**src/rtl/music_player_if.sv**
```systemverilog
// Avalon-MM read-master bundle between the music player and the flash controller.
// The player uses the master modport; the flash side uses slave.
interface music_player_if;
  logic [22:0] flsh_address;
  logic        flsh_waitrequest;
  logic        flsh_read;
  logic [31:0] flsh_readdata;
  logic        flsh_readdatavalid;
  logic [3:0]  flsh_byteenable;

  modport master (
    output flsh_address, flsh_read, flsh_byteenable,
    input  flsh_waitrequest, flsh_readdata, flsh_readdatavalid
  );

  modport slave (
    input  flsh_address, flsh_read, flsh_byteenable,
    output flsh_waitrequest, flsh_readdata, flsh_readdatavalid
  );
endinterface

```
**src/rtl/music_player.sv**
```systemverilog
// Streams 16-bit samples from flash, two per 32-bit word, one per startsamplenow strobe.
// Playback direction and pause come from keyboard levels.
module music_player #(
  parameter logic [22:0] START_ADDR = 23'h000000,
  parameter logic [22:0] END_ADDR   = 23'h07FFFF
) (
  input  logic        clk,
  input  logic        rst_n,
  input  logic        kybrd_forward,
  input  logic        kybrd_pause,
  input  logic        startsamplenow,
  music_player_if.master flsh,
  output logic [15:0] audio_data
);

  typedef enum logic [1:0] {IDLE, READ, WAIT_DATA, OUTPUT} state_t;

  state_t      state, state_nxt;
  logic [22:0] addr_q;
  logic        half_q;
  logic [31:0] data_q;

  assign flsh.flsh_address    = addr_q;
  assign flsh.flsh_byteenable = '1;

  always_ff @(posedge clk) begin
    if (!rst_n) state <= IDLE;
    else        state <= state_nxt;
  end

  always_comb begin
    state_nxt      = state;
    flsh.flsh_read = 1'b0;
    unique case (state)
      IDLE:      if (startsamplenow && !kybrd_pause) state_nxt = READ;
      READ: begin
        flsh.flsh_read = 1'b1;
        if (!flsh.flsh_waitrequest) state_nxt = WAIT_DATA;
      end
      WAIT_DATA: if (flsh.flsh_readdatavalid) state_nxt = OUTPUT;
      OUTPUT:    state_nxt = IDLE;
      default:   state_nxt = IDLE;
    endcase
  end

  // Backward play walks upper->lower within a word, so the word step happens on the half=0 side.
  always_ff @(posedge clk) begin
    if (!rst_n) begin
      addr_q     <= START_ADDR;
      half_q     <= 1'b0;
      data_q     <= '0;
      audio_data <= '0;
    end else begin
      if (state == WAIT_DATA && flsh.flsh_readdatavalid)
        data_q <= flsh.flsh_readdata;
      if (state == OUTPUT) begin
        audio_data <= half_q ? data_q[31:16] : data_q[15:0];
        half_q     <= ~half_q;
        if (kybrd_forward && half_q)
          addr_q <= (addr_q == END_ADDR) ? START_ADDR : addr_q + 23'd1;
        else if (!kybrd_forward && !half_q)
          addr_q <= (addr_q == START_ADDR) ? END_ADDR : addr_q - 23'd1;
      end
    end
  end

endmodule

```
**src/flat_wrapper.sv**
```systemverilog
// flat-port wrapper written by rule: the top's interface ports become plain ports
module music_player_flat 
#(
  parameter logic [22:0] START_ADDR = 23'h000000,
  parameter logic [22:0] END_ADDR   = 23'h07FFFF
)
  (clk, rst_n, kybrd_forward, kybrd_pause, startsamplenow, audio_data, flsh_flsh_address, flsh_flsh_read, flsh_flsh_byteenable, flsh_flsh_waitrequest, flsh_flsh_readdata, flsh_flsh_readdatavalid);
  music_player_if flsh_i ();
  input  logic clk;
  input  logic rst_n;
  input  logic kybrd_forward;
  input  logic kybrd_pause;
  input  logic startsamplenow;
  output logic [15:0] audio_data;
  output wire logic [$bits(flsh_i.flsh_address)-1:0] flsh_flsh_address;
  output wire logic [$bits(flsh_i.flsh_read)-1:0] flsh_flsh_read;
  output wire logic [$bits(flsh_i.flsh_byteenable)-1:0] flsh_flsh_byteenable;
  input wire logic [$bits(flsh_i.flsh_waitrequest)-1:0] flsh_flsh_waitrequest;
  input wire logic [$bits(flsh_i.flsh_readdata)-1:0] flsh_flsh_readdata;
  input wire logic [$bits(flsh_i.flsh_readdatavalid)-1:0] flsh_flsh_readdatavalid;
  assign flsh_flsh_address = flsh_i.flsh_address;
  assign flsh_flsh_read = flsh_i.flsh_read;
  assign flsh_flsh_byteenable = flsh_i.flsh_byteenable;
  assign flsh_i.flsh_waitrequest = flsh_flsh_waitrequest;
  assign flsh_i.flsh_readdata = flsh_flsh_readdata;
  assign flsh_i.flsh_readdatavalid = flsh_flsh_readdatavalid;
  music_player #(.START_ADDR(START_ADDR), .END_ADDR(END_ADDR)) u_core (.clk(clk), .rst_n(rst_n), .kybrd_forward(kybrd_forward), .kybrd_pause(kybrd_pause), .startsamplenow(startsamplenow), .flsh(flsh_i), .audio_data(audio_data));
endmodule
```
**config.mk**
```make
export PLATFORM = ihp-sg13g2
export DESIGN_NAME = music_player_flat
export DESIGN_NICKNAME = d
export VERILOG_FILES = /design/src/rtl/music_player_if.sv /design/src/rtl/music_player.sv /design/src/flat_wrapper.sv
export SDC_FILE = /design/constraint.sdc
export NUM_CORES = 1
export LEC_CHECK = 0
export ABC_CLOCK_PERIOD_IN_PS = 1200
export BUFFER_PORTS_ARGS = -buffer_cell sg13g2_buf_2
export CAP_MARGIN = 20
export CORE_MARGIN = 25
export CORE_UTILIZATION = 35
export CTS_CLUSTER_SIZE = 7
export DETAILED_ROUTE_END_ITERATION = 12
export GPL_TIMING_DRIVEN = 1
export PLACE_DENSITY = 0.57
export SLEW_MARGIN = 20
export SYNTH_ARGS = -nofsm -noshare
export SYNTH_HDL_FRONTEND = slang
export SYNTH_SLANG_ARGS = --single-unit
```
**constraint.sdc**
```tcl
create_clock -name clk -period 1.2 [get_ports clk]
set_input_delay 0.18 -clock clk [delete_from_list [all_inputs] [get_ports clk]]
set_output_delay 0.18 -clock clk [all_outputs]
set_load 0.01 [all_outputs]
```
# After elaboration in Yosys (flattened, before gate mapping)
# Cells that the tools add are included.
totals:
  in_bits: 39
  register_bits: 74
  elab_cells: 37
  out_inout_bits: 44
op_classes:
  n_addsub: 2
  eq_ne: 7
  reduce_logical: 12
  muxes: 10
  bitwise: 1
ops:
  columns: ["op", "count"]
  rows:
  - ["$mux W23", 4]
  - ["$add A23 B1 Y23 const B", 1]
  - ["$eq A23 B19 Y1 const B", 1]
  - ["$logic_not A23 Y1", 1]
  - ["$sub A23 B1 Y23 const B", 1]
  - ["$mux W16", 1]
  - ["$pmux W2 S4", 1]
  - ["$mux W2", 3]
  - ["$eq A2 B2 Y1 const B", 2]
  - ["$logic_and A1 B1 Y1", 4]
  - ["$ne A2 B2 Y1 const B", 2]
  - ["$logic_not A1 Y1", 3]
  - ["$reduce_and A3 Y1", 1]
  - ["$eq A2 B1 Y1 const B", 1]
  - ["$logic_not A2 Y1", 1]
  - ["$ne A2 B1 Y1 const B", 1]
  - ["$reduce_and A2 Y1", 1]
  - ["$reduce_bool A2 Y1", 1]
  - ["$mux W1", 1]
  - ["$not A1 Y1", 1]

# Longest topological paths before layout
# Gate-level depths: netlist of run 1.
logic_depth:
  ltp_word: 4
  mapped_depth: 8
  depth_no_buf: 5

# Worst setup path before layout of run 1
# No wires, ideal clock.
synth_timing:
  path_type: "register -> register"
  from: "register u_core.addr_q[0], in the netlist u_core.flsh.flsh_address[0]"
  to: "register u_core.addr_q[19], in the netlist u_core.flsh.flsh_address[19]"
  setup_slack_ns: -0.041
  path_buffers: 2
  required_ns: 1.078
  arrival_time_ns: 1.119
  setup_ns: 0.122
  stages_incl_launch_ff: 8
  period_less_slack_ns: 1.241
  path_cell_list: "dfrbpq_1 -> buf_8 -> nor4_2 -> and4_1 -> buf_8 -> nand2_1 -> o21ai_1 -> mux2_1"
synth_via:
  elab_chain_cells: 4
  word_cells_on_any_way: 8
  classes_between: "add/sub: 2; eq/ne: 1; mux: 4; reduce/logical: 1"
synth_lines:
  columns: ["item", "line", "source"]
  rows:
  - ["start, declared", "music_player.sv:19", "logic [22:0] addr_q;"]
  - ["start signal, assigned", "music_player.sv:60", "addr_q <= (addr_q == END_ADDR) ? START_ADDR : addr_q + 23'd1;"]
  - ["start signal, assigned", "music_player.sv:62", "addr_q <= (addr_q == START_ADDR) ? END_ADDR : addr_q - 23'd1;"]
  - ["$sub A23 B1 Y23 or $logic_not A23 Y1 (tied branches)", "music_player.sv:62", null]
  - ["$mux W23", "music_player.sv:62", null]
  - ["$mux W23", "music_player.sv:61", "else if (!kybrd_forward && !half_q)"]
  - ["$mux W23 (*)", "music_player.sv:59", "if (kybrd_forward && half_q)"]
# Mark *: on every way between the ends. The rest lies on a longest branch, timed or not. The select of a mux whose other input is x is not followed.
# A chain may end at the register's enable or synchronous reset.

# Final worst setup path of run 1
layout_timing:
  from: "register u_core.addr_q[6], in the netlist u_core.flsh.flsh_address[6]"
  to: "register u_core.addr_q[15], in the netlist u_core.flsh.flsh_address[15]"
# Same word-level chain as after synthesis.

==> impl_metrics.json, run 1 <==
{
  "status": "finished, violations left",
  "violations": "fanout limit, setup timing",
  "final_util_pct": 48.1,
  "htreeDepth": 4,
  "maxCapViolCount": 0,
  "nets": 693,
  "p_leak_nw": 728,
  "top_usage_layer": "Metal2",
  "timing.final.crit_period_ns": 1.21,
  "ys_warn_count": 1,
  "placed_area_sq_um": 8910,
  "report.final.slew_viol_count": 0,
  "fill_cells": 1265,
  "numCtsBuffers": 17,
  "cts_tree": "done",
  "clk_path_buf_depth": 2,
  "placed_cells": 619,
  "route.metal3.wl_mm": 7.49,
  "path_class": "reg2reg",
  "power.density_nw_per_um2": 660,
  "rsz0062_at_grt": "yes",
  "start_kind": "flip-flop",
  "die_x_microns": 196,
  "final_cells": 667,
  "cts.sinks": 74,
  "metal2Wirelength_mm": 8.77,
  "drt-pass1-iter-count": 4,
  "vias": 3538,
  "drt_wl_total_mm": 16.4,
  "start_util_pct": 35.7,
  "fin_area_sq_um": 10000,
  "irDropWorstVdd_mv": 5.25,
  "drt_iter0_markers": 141,
  "worst_pin_slew_ns": 0.212,
  "setup_ws_ns": -0.00713,
  "ioPinCount": 83,
  "drive_gt1_share_pct": 22.2,
  "first_global_vias": 3856,
  "die_area_sq_um": 38400,
  "num_antenna_cells": 0,
  "hpwlAfterDp_mm": 12.8,
  "ys_seq_area_share_pct": 48.6,
  "portBuffers": 78,
  "crit_required_ns": 1.37,
  "synth_comb_area_leader": "simple AND/OR/NAND/NOR gates",
  "core_sq_um": 20900,
  "clkLatencyLatePin_ns": 0.30,
  "grt-ovfl-total": 0,
  "rows": 38,
  "setup_viol": 1,
  "area_growth_pct": 34.6,
  "die_h_microns": 196,
  "fin_setup_tns_ns": -0.00713,
  "finClkSkew_ns": 0.0109,
  "synth_cells": 429,
  "tapCellCount": 0,
  "period_share_pct": 101,
  "end_kind": "flip-flop",
  "avgSynthCellArea_sq_um": 17.4,
  "synth-seq-cells": 74,
  "dr_wl_metal4_microns": 178,
  "clock.fmax_mhz": 828,
  "clk_pin_slew_ns": 0.03,
  "metal2_usage_pct": 14.0,
  "post-route-drc-count": 0,
  "synth-compound-area-share_pct": 7.46,
  "syn_area_sq_um": 7460,
  "synth_mux_area_share_pct": 12.7,
  "ys_types": 35,
  "cp_max_fo": 8,
  "wl_per_cell_microns": 24.6,
  "grt_max_degree": 17,
  "arrival_ns": 1.37,
  "grt_pass1_wl_mm": 25.5,
  "slew_headroom_pct": 91.6,
  "hp-class": "in2reg",
  "grt_use_metal3_pct": 9.61,
  "synthSimpleGateAreaFrac_pct": 22.8,
  "gp_congestion": 0.510,
  "vias_per_cell": 5.30,
  "hold_viol": 0,
  "ant_nets": 0,
  "root_buffer": "buf_8",
  "track_usage_pct": 5.80,
  "drv_fanout": 1,
  "grt_antenna_before_repair": 0,
  "synth_xor_area_share_pct": 1.95,
  "gr-usage-metal4_pct": 0
}
worst max-delay path, stage by stage, from the launching register on:
cell and delay [ns]:
dfrbpq_2 0.20, nand3_1 0.09, buf_2 0.10, nor4_2 0.19, buf_4 0.17, nand4_1 0.13, a21o_1 0.16, a21oi_2 0.05
layout make-up:
| type | instances | area (sq um) | area share (%) |
|---|---|---|---|
| Timing Repair Buffer | 174 | 1490 | 14.8 |
| Multi-Input combinational cell | 300 | 3450 | 34.4 |
| Clock buffer | 26 | 815 | 8.11 |
| Sequential cell | 74 | 3640 | 36.2 |
| Clock inverter | 6 | 32.7 | 0.325 |
| Inverter | 9 | 49.0 | 0.488 |
| Tie cell | 78 | 566 | 5.64 |
cells by family after synthesis:
| family | Yosys count |
|---|---|
| and+or+nand+nor | 180 |
| DFF | 74 |
| AOI/OAI and AO/OA | 58 |
| buffers and inverters | 54 |
| muxes | 52 |
| xor gates and xnor gates | 10 |
| other | 1 |
routing by layer:
layer / vias to the layer above / share of wire [%]
Metal4: 0 / 1.1
Metal5: - / 0
Metal2: 1547 / 53
Metal3: 39 / 46
Metal1: 1952 / -
synthesized netlist by cell type, drive strengths merged:
cell | instances | area (sq um)
dfrbpq | 74 | 3630
mux2 | 52 | 945
buf | 45 | 430
and2 | 39 | 354
nor2 | 39 | 283
a21oi | 31 | 287
nor3 | 28 | 261
o21ai | 16 | 145
nand4 | 14 | 152
nand2 | 13 | 94.3
nand3 | 13 | 118
nor4 | 12 | 163
or3 | 10 | 129
a22oi | 9 | 97.6
inv | 9 | 49.0
xnor2 | 5 | 72.6
xor2 | 5 | 72.6
and4 | 4 | 58.1
nor2b | 2 | 18.1
or4 | 2 | 29.0
a21o | 1 | 12.7
a221oi | 1 | 14.5
and3 | 1 | 12.7
nand2b | 1 | 9.07
nand3b | 1 | 12.7
or2 | 1 | 9.07
tiehi | 1 | 7.26
report_power, final:
part | switching, mW | total [mW] | internal [mW]
sequential | 0.0131 | 3.39 | 3.38
clock | 0.880 | 2.97 | 2.09
combinational | 0.146 | 0.265 | 0.119
path summary, 6_finish.rpt:
kind | cells past startpoint | to | slack, ns | from
setup / recovery | 7 | u_core.flsh.flsh_address[15] | -0.007 | u_core.flsh.flsh_address[6]
hold / removal | 2 | u_core.data_q[15] | 0.1 | rst_n
setup reg to reg | 7 | u_core.flsh.flsh_address[15] | -0.007 | u_core.flsh.flsh_address[6]
hold reg to reg | 2 | u_core.audio_data[13] | 0.29 | u_core.audio_data[13]
flip-flops by register name, indices dropped and copies added (netlist names):
signal                    flops
u_core.audio_data            16
u_core.data_q                32
u_core.flsh.flsh_address     23
u_core.half_q                 1
u_core.state                  2
metrics by stage:
stage	power, mW	setup slack, ns	hold WS (ns)
after floorplan	3.58	0.00718	0.295
after global placement	3.67	-0.0919	0.281
after detailed placement	3.67	-0.118	0.288
after CTS	6.68	-0.0111	0.0915
after global routing	6.82	-0.0716	0.0825
final	6.63	-0.00713	0.0975
layout by cell type, fill, tap and decap left out, drive strengths merged:
cell	instances
inv	15
or4	2
a21oi	31
nand3b	1
tiehi	78
nor2b	2
o21ai	16
or2	1
nand2	13
dfrbpq	74
and4	4
nor3	28
nand3	13
a22oi	9
xnor2	5
and2	39
nor2	39
xor2	5
a21o	1
nand2b	1
nor4	12
and3	1
a221oi	1
mux2	52
buf	200
or3	10
nand4	14
what timing repair did:
| item | CTS | global route |
|---|---|---|
| setup buffers | 10 | 6 |
| setup endpoints to repair | 15 | 49 |
| resized for setup | 7 | 30 |
| hold buffers | 0 | 0 |
| pin swaps | 5 | 7 |
(Power assumes the default switching activity.)
==> inputs of run 2 (changes only) <==
--- a/config.mk
+++ b/config.mk
@@ -5,7 +5,7 @@
 export SDC_FILE = /design/constraint.sdc
 export NUM_CORES = 1
 export LEC_CHECK = 0
-export ABC_CLOCK_PERIOD_IN_PS = 1200
+export ABC_CLOCK_PERIOD_IN_PS = 1400
 export BUFFER_PORTS_ARGS = -buffer_cell sg13g2_buf_2
 export CAP_MARGIN = 20
 export CORE_MARGIN = 25
@@ -13,7 +13,7 @@
 export CTS_CLUSTER_SIZE = 7
 export DETAILED_ROUTE_END_ITERATION = 12
 export GPL_TIMING_DRIVEN = 1
-export PLACE_DENSITY = 0.57
+export PLACE_DENSITY = 0.55
 export SLEW_MARGIN = 20
 export SYNTH_ARGS = -nofsm -noshare
 export SYNTH_HDL_FRONTEND = slang
==> constraint.sdc (replaced) <==
create_clock -name clk -period 1.4 [get_ports clk]
set_input_delay 0.21 -clock clk [delete_from_list [all_inputs] [get_ports clk]]
set_output_delay 0.21 -clock clk [all_outputs]
set_load 0.01 [all_outputs]
==> run 2 against run 1 <==
Against the previous run: the flow finishes with violations (fanout limit); total power decreased by 16%; critical endpoint is now u_core.flsh.flsh_address[10]; final cell count fell by 8.2%; die area unchanged; setup slack better by 0.088 ns; non-clock buffer count down 46; fmax decreased by 8.5%; combinational power down 20%.
==> impl_metrics.json, run 2 (synthesis gave the netlist of run 1 again) <==
{
  "grt_pass1_wl_mm": 23.8,
  "area_growth_pct": 27.1,
  "irDropWorstVdd_mv": 6.49,
  "drt-pass1-iter-count": 4,
  "p_sw_share_pct": 15.4,
  "setup_ws_ns": 0.0807,
  "finClkSkew_ns": 0.00503,
  "clk_pin_slew_ns": 0.03,
  "hp-class": "in2reg",
  "grt_max_degree": 17,
  "violations": "fanout limit",
  "clk_path_buf_depth": 2,
  "path_class": "reg2reg",
  "cpPeakStageDelay_ns": 0.28,
  "drv_fanout": 1,
  "period_share_pct": 94.2,
  "grt-ovfl-total": 0,
  "worst_pin_slew_ns": 0.256,
  "grt_antenna_before_repair": 0,
  "htreeDepth": 4,
  "gr-usage-metal4_pct": 0,
  "vias": 3342,
  "cpMaxStageDelayCell": "nor3_1",
  "maxCapViolCount": 0,
  "combPwrFrac_pct": 3.8,
  "die_x_microns": 196,
  "fin_area_sq_um": 9480,
  "clkLatencyLatePin_ns": 0.29,
  "crit_required_ns": 1.57,
  "arrival_ns": 1.49,
  "power.density_nw_per_um2": 587,
  "p_clk_share_pct": 43.9,
  "start_util_pct": 35.7,
  "post-route-drc-count": 0,
  "cts_tree": "done",
  "rows": 38,
  "top_register": "u_core.data_q",
  "final_common_cell": "buf_2",
  "status": "finished, violations left",
  "net-switching-power_uw": 856,
  "portBuffers": 78,
  "most-common-layout-cells": "buf_2, tiehi, dfrbpq_1",
  "hold_viol": 0,
  "drt_wl_total_mm": 15.3,
  "setup_viol": 0,
  "start_kind": "flip-flop",
  "cp_cell_sequence": "nand3_1 -> nor3_1 -> a22oi_1 -> or3_1 -> a21oi_1",
  "root_buffer": "buf_8",
  "nets": 647,
  "numCtsBuffers": 17,
  "num_antenna_cells": 0,
  "wl_per_cell_microns": 25.0,
  "die_area_sq_um": 38400,
  "timing.final.crit_period_ns": 1.32,
  "cp_max_fo": 8,
  "track_usage_pct": 5.45,
  "first_global_vias": 3567,
  "report.final.slew_viol_count": 0,
  "p_leak_nw": 763,
  "drive_gt1_share_pct": 18.1,
  "dp_slack_ns": 0.0261,
  "slew_headroom_pct": 89.8,
  "internal_power_mw": 4.71,
  "die_h_microns": 196,
  "ant_nets": 0,
  "tapCellCount": 0,
  "ioPinCount": 83,
  "cts.sinks": 74,
  "pwr-share-seq_pct": 52.3,
  "grt_use_metal3_pct": 9.49,
  "placed_cells": 588,
  "end_kind": "flip-flop",
  "largest_reg_flops": 32,
  "top_usage_layer": "Metal2",
  "final_cells": 612,
  "gp_congestion": 0.529,
  "core_sq_um": 20900,
  "vias_per_cell": 5.46,
  "clock.fmax_mhz": 758,
  "drt_iter0_markers": 141,
  "final_util_pct": 45.4,
  "hpwlAfterDp_mm": 12.2,
  "metal2_usage_pct": 12.6,
  "placed_area_sq_um": 8670
}
## run 2: worst max-delay path: cells and delay by family (launching register included)
| family | cells | cell delay, ns |
|---|---|---|
| and+or+nand+nor | 3 | 0.71 |
| DFF | 1 | 0.26 |
| AOI/OAI and AO/OA | 2 | 0.22 |
## run 2: worst paths after layout
| check | startpoint | depth (start not counted) | end | slack, ns |
|---|---|---|---|---|
| max | u_core.flsh.flsh_address[1] | 5 | u_core.flsh.flsh_address[10] | 0.08 |
| min | flsh_flsh_readdata[9] | 3 | u_core.data_q[9] | 0.18 |
| max reg2reg | u_core.flsh.flsh_address[1] | 5 | u_core.flsh.flsh_address[10] | 0.08 |
| min reg2reg | u_core.audio_data[1] | 2 | u_core.audio_data[1] | 0.29 |
## run 2: power groups by stage
| stage | combinational [mW] | sequential, mW | clock, mW |
|---|---|---|---|
| floorplan | 0.138 | 2.93 | 0 |
| global placement | 0.206 | 2.94 | 0 |
| detailed placement | 0.207 | 2.94 | 0 |
| CTS | 0.208 | 2.91 | 2.50 |
| global route | 0.237 | 2.91 | 2.59 |
| finish | 0.211 | 2.91 | 2.45 |
## run 2: final cells by class
type | instances | area (sq um)
tie | 78 | 566
sequential | 74 | 3630
inverter | 9 | 49.0
clock inverter | 6 | 32.7
clock buffer | 17 | 749
fill | 1265 | 11400
timing repair buffer | 128 | 1090
multi-input combinational | 300 | 3370
## run 2: repair_timing
item                                    4_1_cts  5_1_grt
resized for setup                             0        6
hold buffers                                  0        0
setup buffers                                 0        1
endpoints found under the setup margin        0       16
## run 2: through the flow
| step | total power [mW] | hold slack, ns | setup TNS (ns) |
|---|---|---|---|
| global route | 5.74 | 0.150 | -0.00928 |
| floorplan | 3.07 | 0.295 | 0 |
| global placement | 3.14 | 0.283 | 0 |
| finish | 5.57 | 0.176 | 0 |
| detailed placement | 3.14 | 0.285 | 0 |
| CTS | 5.62 | 0.145 | 0 |
## run 2: metal layers
metal	vias up	share of wire [%]	wire length, microns
Metal5	-	0	0
Metal4	0	0.97	149
Metal3	35	48	7380
Metal2	1468	51	7770
Metal1	1839	-	-
